**src/rtl/board_refresh_ctrl.sv**
```systemverilog
// board_refresh_ctrl: removes full rows from the board RAM bottom-up, compacts, zero-fills the top, scores.
// Define BOARD_REFRESH_SKIP_SAME_ROW_EN to suppress rewriting a row onto itself.
module board_refresh_ctrl #(
  parameter int W       = 10,
  parameter int H       = 20,
  parameter int AW      = 5,
  parameter int SCORE_W = 16
) (
  input  logic               clk,
  input  logic               rstn,
  input  logic               refresh,
  output logic               busy,
  output logic               refresh_done,
  output logic               row_ren,
  output logic [AW-1:0]      row_raddr,
  input  logic [W-1:0]       row_rdata,
  output logic               row_wen,
  output logic [AW-1:0]      row_waddr,
  output logic [W-1:0]       row_wdata,
  output logic [AW-1:0]      lines_cleared,
  output logic [SCORE_W-1:0] score,
  output logic               top_occupied
);
  typedef enum logic [2:0] {IDLE, READ, CHECK, FILL, DONE} state_t;
  state_t state_q, state_d;
  logic [AW-1:0] src_q, src_d, dst_q, dst_d, cnt_q, cnt_d, fill_q, fill_d, lines_q, lines_d;
  logic [SCORE_W-1:0] score_q, score_d;
  logic top_q, top_d;
  logic full, wr_row;
  logic [3:0] pts;
  logic [SCORE_W:0] sum;
  assign full = &row_rdata;
`ifdef BOARD_REFRESH_SKIP_SAME_ROW_EN
  assign wr_row = !full && (src_q != dst_q);
`else
  assign wr_row = !full;
`endif
  assign pts = cnt_q >= AW'(4) ? 4'd8 : cnt_q == AW'(3) ? 4'd5 : cnt_q == AW'(2) ? 4'd3 :
               cnt_q == AW'(1) ? 4'd1 : 4'd0;
  assign sum = {1'b0, score_q} + {{(SCORE_W-3){1'b0}}, pts};
  always_comb begin
    state_d      = state_q;
    src_d        = src_q;
    dst_d        = dst_q;
    cnt_d        = cnt_q;
    fill_d       = fill_q;
    lines_d      = lines_q;
    score_d      = score_q;
    top_d        = top_q;
    row_ren      = 1'b0;
    row_raddr    = src_q;
    row_wen      = 1'b0;
    row_waddr    = dst_q;
    row_wdata    = state_q == CHECK ? row_rdata : '0;
    refresh_done = 1'b0;
    case (state_q)
      IDLE: if (refresh) begin
        src_d   = AW'(H-1);
        dst_d   = AW'(H-1);
        cnt_d   = '0;
        fill_d  = '0;
        top_d   = 1'b0;
        state_d = READ;
      end
      READ: begin
        row_ren = 1'b1;
        state_d = CHECK;
      end
      CHECK: begin
        if (full) cnt_d = cnt_q + 1'b1;
        else begin
          row_wen = wr_row;
          dst_d   = dst_q - 1'b1;
          if (dst_q == '0 && |row_rdata) top_d = 1'b1;
        end
        if (src_q == '0) state_d = cnt_d != '0 ? FILL : DONE;
        else begin
          src_d   = src_q - 1'b1;
          state_d = READ;
        end
      end
      FILL: begin
        row_wen   = 1'b1;
        row_waddr = fill_q;
        fill_d    = fill_q + 1'b1;
        if (fill_q == cnt_q - 1'b1) state_d = DONE;
      end
      DONE: begin
        refresh_done = 1'b1;
        lines_d      = cnt_q;
        score_d      = sum[SCORE_W] ? '1 : sum[SCORE_W-1:0];
        state_d      = IDLE;
      end
      default: state_d = IDLE;
    endcase
  end
  always_ff @(posedge clk or negedge rstn) begin
    if (!rstn) begin
      state_q <= IDLE;
      src_q   <= '0;
      dst_q   <= '0;
      cnt_q   <= '0;
      fill_q  <= '0;
      lines_q <= '0;
      score_q <= '0;
      top_q   <= 1'b0;
    end else begin
      state_q <= state_d;
      src_q   <= src_d;
      dst_q   <= dst_d;
      cnt_q   <= cnt_d;
      fill_q  <= fill_d;
      lines_q <= lines_d;
      score_q <= score_d;
      top_q   <= top_d;
    end
  end
  assign busy          = state_q != IDLE;
  assign lines_cleared = lines_q;
  assign score         = score_q;
  assign top_occupied  = top_q;
endmodule

```
**config.mk**
```make
export PLATFORM = ihp-sg13g2
export DESIGN_NAME = board_refresh_ctrl
export DESIGN_NICKNAME = d
export VERILOG_FILES = /design/src/rtl/board_refresh_ctrl.sv
export SDC_FILE = /design/constraint.sdc
export NUM_CORES = 1
export LEC_CHECK = 0
export ABC_CLOCK_PERIOD_IN_PS = 3100
export BUFFER_PORTS_ARGS = -buffer_cell sg13g2_buf_4
export CORE_ASPECT_RATIO = 1.2
export CORE_MARGIN = 24
export CORE_UTILIZATION = 47
export DETAILED_ROUTE_END_ITERATION = 10
export GPL_TIMING_DRIVEN = 0
export PLACE_DENSITY = 0.71
export RECOVER_POWER = 100
export SYNTH_ARGS = -nofsm -noshare
export SYNTH_HDL_FRONTEND = slang
export SYNTH_SLANG_ARGS = --single-unit
```
**constraint.sdc**
```tcl
create_clock -name clk -period 3.1 [get_ports clk]
set_input_delay 0.62 -clock clk [delete_from_list [all_inputs] [get_ports clk]]
set_output_delay 0.62 -clock clk [all_outputs]
set_load 0.005 [all_outputs]
```
Yosys cells after proc, flatten, opt, wreduce, memory -nomap -nowiden. Cells that the tools add are included. Widths: inputs -> output; s select.

Bits in registers: 45. Output and inout bits: 46. Word-level logic and storage cells: 75.

Add/subtract/negate cells: 6. Magnitude comparators: 1. Equality and inequality tests: 13. Mux-type cells: 30. Reduce and logical (&&, ||, !) cells: 17.

Operators by type and width (count): $pmux 5 s2 (4); $mux 5 (7); $add 16x4->17 (1); $mux 16 (1); $mux 3 (5); $sub 5x1->5 const B (3); $pmux 3 s4 (1); $add 5x1->5 const B (2); $eq 5x2->1 const B (2); $logic_not 5->1 (2); $mux 10 (1); $reduce_and 10->1 (1); $reduce_or 10->1 (1); $ne 2x2->1 const B (4); $mux 1 (7); $eq 3x2->1 const B (2); $reduce_and 2->1 (3); $reduce_and 3->1 (2); $eq 5x1->1 const B (1); $eq 5x5->1 (1); $ge 5x3->1 const B (1); $reduce_bool 5->1 (1); $mux 4 (1); $pmux 1 s2 (2); other kinds (10) (11).

Depth between registers and ports, before layout. Gate-level depths: netlist of run 1.

Depth in word-level cells: 7. Mapped depth: 7. Mapped depth without buffers: 5.

Worst setup path before layout of run 1. OpenSTA, ideal clock, no wires.

Path type: input to output. Start point: input port row_rdata[5]. End point: output port row_wen. Data arrival time: 1.110 ns. Data required time: 2.480 ns. Setup slack: 1.370 ns. Stages on the path: 3. Buffers on the path: 0. Path through: nand4_1 -> nor3_2 -> o21ai_1.

Longest elaborated chain between the ends: 4.

RTL lines: start, declared (line 16) `input logic [W-1:0] row_rdata,`; $reduce_and 10->1 * (line 32) `assign full = &row_rdata;`; $logic_not 1->1 (line 36) `assign wr_row = !full;`; $mux 1 * (line 70) `if (full) cnt_d = cnt_q + 1'b1;`; $pmux 1 s2 * (line 56) `case (state_q)`; end, declared (line 17) `output logic row_wen,`.

Mark *: on every way between the ends. The rest lies on a longest branch, timed or not.

Worst setup path after layout of run 1. Same ends and word-level chain as after synthesis.

==> results of run 1 <==
## stage by stage
step | power [mW] | instances | util, % | instance area, sq um
after CTS | 1.858 | 384 | 60.17 | 5777
after global placement | 1.578 | 352 | 57.12 | 5485
after floorplan | 1.316 | 294 | - | 4643
after global routing | 1.913 | 384 | 59.58 | 5721
after detailed placement | 1.610 | 372 | 58.64 | 5630
final | 1.800 | 384 | 59.58 | 5721
## state kept, by name (all words and copies together), names as in the netlist
register,count
score,16
cnt_q,5
dst_q,5
fill_q,5
lines_cleared,5
row_raddr,5
state_q,3
top_occupied,1
## cell type report
type | instances | area, sq um | share of cell area (%)
buffer | 14 | 108.9 | 1.903
clock buffer | 9 | 130.6 | 2.284
clock inverter | 3 | 16.33 | 0.2854
inverter | 13 | 70.76 | 1.237
multi-input combinational | 222 | 2210 | 38.63
sequential | 45 | 2205 | 38.53
timing repair buffer | 78 | 979.8 | 17.13
## cells in the final DEF, fill, tap and decap left out, types with 2 or more instances in the layout
cell type and count:
and3_1 3, a21o_1 4, nor4_1 7, nand2_1 32, and2_1 17, o21ai_1 26
nor2b_1 9, dlygate4sd2_1 48, buf_1 34, nand3_1 9, a21oi_1 20, buf_4 19
dfrbpq_1 45, or2_1 6, nand2b_1 4, nor2_1 22, nor3_1 17, a22oi_1 2
or3_1 4, inv_1 16, nand4_1 9, xor2_1 2, mux2_1 13, a221oi_1 2
xnor2_1 12
## path summary, 6_finish.rpt
check | to | slack (ns) | depth (start not counted)
worst max-delay path | row_wen | 0.70 | 6
worst min-delay path | top_occupied$_DFFE_PN0P_ | 0.30 | 2
worst max register to register | score[4]$_DFFE_PN0P_ | 1.33 | 9
worst min register to register | top_occupied$_DFFE_PN0P_ | 0.30 | 2
max in group asynchronous | score[5]$_DFFE_PN0P_ | 1.96 | 3
min in group asynchronous | score[13]$_DFFE_PN0P_ | 0.78 | 2
## kinds of logic (layout without fill, tap and decap cells)
| family | Yosys count | count (layout) | share of synthesized area (%) |
|---|---|---|---|
| AO/OA/AOI/OAI | 54 | 54 | 11.17 |
| XOR/XNOR | 14 | 14 | 4.377 |
| buffers and inverters | 27 | 117 | 4.377 |
| flip-flops | 45 | 45 | 47.48 |
| multiplexers | 14 | 14 | 5.510 |
| AND/OR/NAND/NOR | 140 | 140 | 27.08 |
## synth_stat cells, types with 3 or more instances
| library cell | number |
|---|---|
| nand4_1 | 9 |
| nor4_1 | 6 |
| nand2_1 | 30 |
| nor3_1 | 16 |
| inv_1 | 13 |
| dfrbpq_1 | 45 |
| nand2b_1 | 4 |
| nor2b_1 | 9 |
| mux2_1 | 13 |
| nand3_1 | 9 |
| o21ai_1 | 26 |
| and3_1 | 3 |
| a21o_1 | 4 |
| or2_1 | 6 |
| nor2_1 | 22 |
| buf_1 | 11 |
| and2_1 | 17 |
| xnor2_1 | 12 |
| a21oi_1 | 20 |
| or3_1 | 4 |
## power groups by stage
stage	registers, mW	clock network [mW]	logic [mW]
floorplan	0.997	0	0.319
global placement	1.01	0	0.566
detailed placement	1.02	0	0.594
CTS	1.00	0.253	0.601
global route	1.01	0.273	0.627
finish	1.00	0.240	0.559
## worst max-delay path: cells and delay by family
kind            cells  cell delay (ns)
buf+inv             3             0.65
simple gates        2             0.41
compound gates      1             0.10
## metal layers
| metal | global-route usage, % | up-vias | share of wire [%] |
|---|---|---|---|
| Metal5 | 0 | - | 0 |
| Metal4 | 0 | 0 | 3.0 |
| Metal3 | 10.05 | 39 | 46 |
| Metal2 | 16.76 | 1039 | 51 |
| Metal1 | - | 1227 | - |
==> results by stage, run 1 <==
Clock network:
- The number of H-tree levels is 3.
- After clock tree synthesis, the clock-pin slew on the worst setup and hold paths is 0.04 ns.
- In this run the deepest clock path goes through 2 buffers.
- The number of gates resized after cts is 0.
- For this design, the CTS-stage hold fixing added 0 buffers.
- TritonCTS built the clock tree.
- The later-pin clock latency in the skew report is 0.23 ns.
- TritonCTS created 9 clock buffers.
- Post-CTS timing repair inserted 0 buffers for setup.
- Clock tree synthesis selected as its root buffer the cell buf_4.
- The number of clock sinks is 45.

Synthesis:
- The post-synthesis average cell area is 15.79 sq um.
- The number of different library cells used by synthesis comes to 30.
- The synthesized flop and latch total is 45.
- The number of warning messages in the yosys log is 1.
- Of all cell types, the one taking the most synthesized area is dfrbpq_1.
- Summed over its instances, the top area cell type makes up 47.48% of the synthesized netlist area.
- The cell area that synthesis handed to floorplanning was 4643 sq um.
- The number of nets in the synthesized netlist is 307.
- By area the synthesized netlist is led by dfrbpq_1, mux2_1, o21ai_1.
- The most used flip-flop cell after synthesis is dfrbpq_1.
- The post-synthesis cell count is 294.
- The sequential element share of the synthesized area is 47.48%.

Global route:
- For this run the aggregate overflow at the end of global routing stands at 0.
- Global routing used 6.484% of the available tracks.
- The number of global-route vias before repair is 2378.
- The initial antenna violation count is 0.
- The largest net degree at the start of global routing is 9.
- The first global-routing pass estimated 15720 um of wire.

Timing:
- Setup total negative slack on the finished layout was measured at 0 ns.
- Setup repair after global routing left no endpoint under its margin.
- After layout, the minimum clock period comes to 2.397 ns.
- The final worst clock skew is 0.005860 ns.
- Setup violations remaining at the end of the flow were counted as 0.
- The number of hold violations in the final report is 0.
- Static timing analysis puts the maximum clock frequency at 0.4172 GHz.
- The number of pins with negative max-slew slack in the final report is 0.
- At the pin with the least slew margin, the transition time is 0.3833 ns.
- The worst pin sits at a relative slew slack of 84.72%.
- The number of max-fanout violations in the final report is 0.
- In the finished design, the share of the clock period the worst path needs comes to 77.32%.
- Once routing completed, OpenROAD measured the worst setup slack at 0.7031 ns.
- The smallest hold slack is 0.3010 ns.

Worst setup path:
- The delay of the slowest cell on the worst path is 0.23 ns.
- The kind of critical path is primary input to primary output.
- The sort of element at the end of the critical path is a primary output.
- At the worst endpoint, the arrival time is 1.78 ns.
- The critical path goes through dlygate4sd2_1 -> nand4_1 -> nor3_1 -> buf_1 -> o21ai_1 -> dlygate4sd2_1.
- STA classifies the critical path startpoint as a primary input.
- The launching point of the worst reg2reg path is cnt_q[3]$_DFFE_PN0P_.
- The data required time of the worst path is 2.48 ns.
- The highest-delay cell along the critical path is nor3_1.
- The source of the critical timing path is row_rdata[5].
- The cell repeated most along the worst path is dlygate4sd2_1.
- The largest fanout on the critical path is 8.

Place:
- The final HPWL from detailed placement is 7879 um.
- At the end of routability-driven placement, the weighted congestion stood at 0.5443.
- The count of buffers inserted at the top-level ports is 58.
- The post-placement worst setup slack is 0.9920 ns.

Drt:
- The routed design uses 297 um of Metal4 wire.
- For this run, design rule violations remaining after detail routing come to 0.
- Using the TritonRoute via totals, the vias-per-cell ratio works out to 6.003.
- The Metal2 wire length is 5098 um.
- The number of iterations in the first detailed-routing pass is 4.
- The violation count after the first detailed-route iteration is 145.
- Dividing the detail-routed wire length by the instance count gives 25.85 um.
- Once detail routing completed, the nets flagged for antenna violations numbered 0.
- The amount of wire on Metal3 after detailed routing is 4529 um.
- The total wire length is 9925 um.
- The via count is 2305.

Power and ir drop:
- The areal power density over the cells is 314.6 nW/um^2.
- The standby leakage power is 270.9 nW.
- In this run, the clock network consumes 13.4% of the power.
- The internal portion of the total power is 1.327 mW.
- The worst-case IR drop observed on VDD is 3088 uV.
- The share of total power dissipated in combinational logic is 31.1%.
- Registers are responsible for 55.6% of the overall power.
- In this run the power spent charging and discharging nets is 472.8 uW.
- In this run switching power makes up 26.27% of total power.

Layout:
- Cells with a size suffix above 1 make up 5.208% of the layout.
- The repair_antennas step left the layout with diodes totalling 0.
- The relative area change from synthesis to final layout is 23.21%.
- The final-stage net count is 396.
- After filler insertion, the fill cell instance count of the layout stands at 509.

Floorplan:
- The floorplan die height is 156.9 um.
- The initialized floorplan defines 28 standard-cell rows.
- The initial utilization of the core area, before any placement, comes to 48.36%.
- The core region is 9602 sq um.
- The number of tap cells added at floorplan is 0.
- The floorplan step set the die width to 138.7 um.
- The die covers 21760 sq um.
- 59 I/O pins were placed.

Flow run:
- Max-cap violations in this run came to 0.

Worst hold path:
- The path class of the tightest hold or removal check is flop to flop.
- The launch point of the worst hold path is top_occupied$_DFFE_PN0P_.

Status:
- The run finished with clean final reports.
No activity file was read; power rests on OpenSTA's default activity.
==> run 2, diff against run 1 <==
Settings changed: ABC_AREA from default to 1, ABC_CLOCK_PERIOD_IN_PS 3100 to 2400.
Clock period 3.1 ns to 2.4 ns, I/O delays scaled along.
==> run 2 against run 1 <==
Die area decreased by 0.92%; total power increased by 29%; critical path type is now flop to flop; first-iteration DRC count decreased by 29%; critical path depth increased by 11; flip-flop and latch count unchanged; combinational power increased by 25%; worst hold slack got worse by 0.014 ns; non-clock buffer count decreased by 11; synthesized area decreased by 1.4%; via count decreased by 0.26%; design area decreased by 0.67%.
==> results by stage, run 2 <==
Global route:
- The global-route wire length before repair is 14650 um.
- The number of global-route vias before repair came to 2318.
- The initial antenna violation count is 0.
- The largest net degree at the start of global routing is 9.
- The total congestion overflow is 0.
- The all-layer global routing usage is 6.058%.

Worst setup path:
- The kind of critical path is flop to flop.
- The sort of element at the start of the critical path is a flop.
- The slowest stage of the critical path is the dfrbpq_1 cell.
- The critical path runs through a total of 17 cells.
- The register-to-register path setup slack is 0.28 ns.
- The largest fanout on the critical path is 6.
- The critical path goes through inv_1 -> nand2_1 -> nand3_1 -> o21ai_1 -> nand2_1 -> nand2_1 -> nand2_2 -> nand2_2 -> nand3_1 -> nor3_2 -> nand3_1 -> nor2_2 -> nand2_2 -> nor2_2 -> nand2_2 -> nand2_1 -> nand2_1.
- The worst setup path endpoint is score[14]$_DFFE_PN0P_.
- The delay of the slowest cell on the worst path is 0.26 ns.
- The number of cell instances on the worst register-to-register path is 17.
- Data on the critical path is required at its endpoint by 2.52 ns.
- The cell that appears most often on the critical path is nand2_1.
- The endpoint of the worst-slack reg-to-reg timing path is score[14]$_DFFE_PN0P_.
- The kind of cell adding the most delay to the critical path is simple AND/OR/NAND/NOR gates.
- The buffer and inverter count on the worst path is 1.
- The startpoint identified for the worst register-to-register timing path is cnt_q[0]$_DFFE_PN0P_.
- Data arrives at the worst endpoint at 2.24 ns.
- The source of the critical timing path is cnt_q[0]$_DFFE_PN0P_.
- The sort of element at the end of the critical path is a flop.

Synthesis:
- By count the netlist is led by nand2_1, inv_1, dfrbpq_1.
- Summing every instance area after synthesis gives 4580 sq um.
- In the synthesized netlist the dominant register cell turns out to be dfrbpq_1.
- The share of the synthesized area in the top cell type is 48.14%.
- The post-synthesis cell count is 326.
- Synthesis inferred 45 register bits.
- After synthesis, the netlist uses 26 different library cells.
- Sorting the synthesized cells by area gives the leading types as dfrbpq_1, nand2_1, o21ai_1.
- Among all cell types in the netlist, the one instantiated most often is nand2_1.
- Counting every net in the synthesized netlist gives 339.
- dfrbpq_1 takes more of the synthesized area than any other cell.
- The post-synthesis average cell area is 14.05 sq um.
- The share of the Yosys chip area taken by registers is 48.14%.
- The number of warning messages in the yosys log is 1.

Timing:
- The number of pins with negative max-slew slack in the final report is 0.
- The peak clock frequency supported by timing is 0.4710 GHz.
- The final worst clock skew is 0.004802 ns.
- The transition time at the pin with the least slew margin is 0.3438 ns.
- The number of hold violations in the final report is 0.
- The ratio of final minimum period to clock period is 88.46%.
- Setup repair after global routing left no endpoint under its margin.
- Subtracting the final worst setup slack from the clock period gives 2.123 ns.
- Measured against its own limit, the worst slew margin works out to 86.29%.
- The number of max-fanout violations in the final report is 0.
- The final setup violation count is 0.
- In the post-route analysis, the smallest setup slack over all paths is 0.2770 ns.
- The total negative slack for setup checks is 0 ns.

Layout:
- The final-stage net count is 424.
- Leaving out fill and tap cells, the most frequent cells in the layout are nand2_1, inv_1, dfrbpq_1.
- The share of cells above drive strength 1 is 9.709%.
- Leaving out fill and tap cells, the most frequent cell in the layout is nand2_1.
- The final design utilization is 62.03%.
- Relative to the synthesized area, the layout overhead comes to 24.09%.
- The number of flip-flops in the largest register is 16.
- 0 antenna diodes ended up in the layout.
- Summing all non-filler instances in the final layout gives an area of 5683 sq um.

Drt:
- The total wire length is 9289 um.
- The first routing iteration left 103 violations.
- Detailed routing inserted a total of 2299 vias.
- The via density per instance is 5.580.
- The final antenna-violating net count is 0.
- For this run, design rule violations remaining after detail routing come to 0.
- Dividing the detail-routed wire length by the instance count gives 22.55 um.
- The pre-antenna-repair detailed-routing pass consisted of 4 iterations.

Worst hold path:
- The cell depth of the worst hold path is 2.
- The worst hold path belongs to the class flop to flop.

Floorplan:
- From bottom edge to top edge, the die measures 156.1 um.
- The die covers 21560 sq um.
- In this run the standard cell core region covers 9161 sq um.
- The die is 138.1 um wide.
- For this configuration, the core starts out at a cell density of 49.99%.
- Across the placement rows, the number of tap cells is 0.
- 59 I/O pins were placed.
- The number of cell rows is 27.

Clock network:
- The post-cts hold buffer count is 0.
- No sink is reached through more buffers than the 2 on the longest clock path.
- The clock tree from TritonCTS is done.
- The number of clock sinks is 45.
- The master cell of the clock root buffer is buf_4.
- Clock-pin slew was measured on the worst setup and hold paths at 0.05 ns.
- CTS built an H-tree with a depth of 3.
- Clock tree synthesis inserted a total of 9 buffers.
- The later-pin clock latency in the skew report is 0.23 ns.

Status:
- The flow ran to the end, and the final reports show no timing, DRC or antenna violations.

Power and ir drop:
- Dividing total power by cell area gives a power density of 408.8 nW/um^2.
- For this design the static power due to leakage is 243.3 nW.
- The worst-case IR drop observed on VDD is 4807 uV.

Place:
- The post-placement worst setup slack is 0.1426 ns.
- In this run the cell area measured after placement is 5523 sq um.
- The wire-length estimate of the detail-placed layout is 7486 um.
- At the end of routability-driven placement, the weighted congestion stood at 0.5019.
- The count of buffers inserted at the top-level ports is 58.

Flow run:
- The tool flagged a number of max-cap violations equal to 0.
[run 2: routing by layer]
| metal | vias to the layer above | routed length (um) | global-route usage [%] |
|---|---|---|---|
| Metal2 | 1010 | 5005 | 15.81 |
| Metal1 | 1250 | - | - |
| Metal3 | 39 | 4042 | 9.266 |
| Metal5 | - | 0 | 0 |
| Metal4 | 0 | 241 | 0 |
[run 2: worst reg2reg max path, stage delays in order, from the launching register on]
cell and delay (ns):
dfrbpq_1 0.26, inv_1 0.10, nand2_1 0.11, nand3_1 0.16, o21ai_1 0.17, nand2_1 0.08
nand2_1 0.08, nand2_2 0.06, nand2_2 0.04, nand3_1 0.13, nor3_2 0.16, nand3_1 0.24
nor2_2 0.13, nand2_2 0.07, nor2_2 0.09, nand2_2 0.06, nand2_1 0.04, nand2_1 0.04
[run 2: through the flow]
stage	cells	total power, mW	hold slack (ns)
after global placement	384	2.059	0.2833
final	412	2.323	0.2873
after detailed placement	398	2.087	0.2848
after global routing	412	2.469	0.2997
after CTS	410	2.394	0.2993
after floorplan	326	1.679	0.2759
[run 2: area by class of cell]
| class | instances | area [sq um] |
|---|---|---|
| clock buffers | 9 | 130.6 |
| plain buffers | 7 | 67.13 |
| clock inverters | 3 | 16.33 |
| flip-flops and latches | 45 | 2205 |
| fillers | 507 | 3478 |
| inverters | 52 | 283.0 |
| repair buffers | 74 | 959.8 |
| multi-input cells | 222 | 2021 |
[run 2: worst min path at each step]
stage                            startpoint  slack (ns)                           end
2_1_floorplan  lines_cleared[0]$_DFFE_PN0P_        0.28  lines_cleared[0]$_DFFE_PN0P_
3_3_place_gp   lines_cleared[1]$_DFFE_PN0P_        0.28  lines_cleared[1]$_DFFE_PN0P_
3_5_place_dp   lines_cleared[1]$_DFFE_PN0P_        0.28  lines_cleared[1]$_DFFE_PN0P_
4_1_cts        lines_cleared[4]$_DFFE_PN0P_        0.30  lines_cleared[4]$_DFFE_PN0P_
5_1_grt        lines_cleared[3]$_DFFE_PN0P_        0.30  lines_cleared[3]$_DFFE_PN0P_
6_report       lines_cleared[1]$_DFFE_PN0P_        0.29  lines_cleared[1]$_DFFE_PN0P_
[run 2: logic make-up (layout without fill, tap and decap cells)]
kind of cell           Yosys count  in the layout  share of synthesized area, %
AO/OA/AOI/OAI                   53             53                         10.85
buffers and inverters           59            145                         7.647
XOR/XNOR                        18             18                         5.705
AND/OR/NAND/NOR                151            151                         27.66
flip-flops                      45             45                         48.14
[run 2: timing repair]
item,4_1_cts,5_1_grt
setup buffers,0,2
gates resized for setup,0,1
setup endpoints to repair,0,8
[run 2: power by group]
part / total [mW] / internal, mW / switching [mW]
Combinational: 0.698 / 0.332 / 0.366
Clock: 0.308 / 0.142 / 0.167
Sequential: 1.32 / 1.25 / 0.0706
Total: 2.32 / 1.72 / 0.603
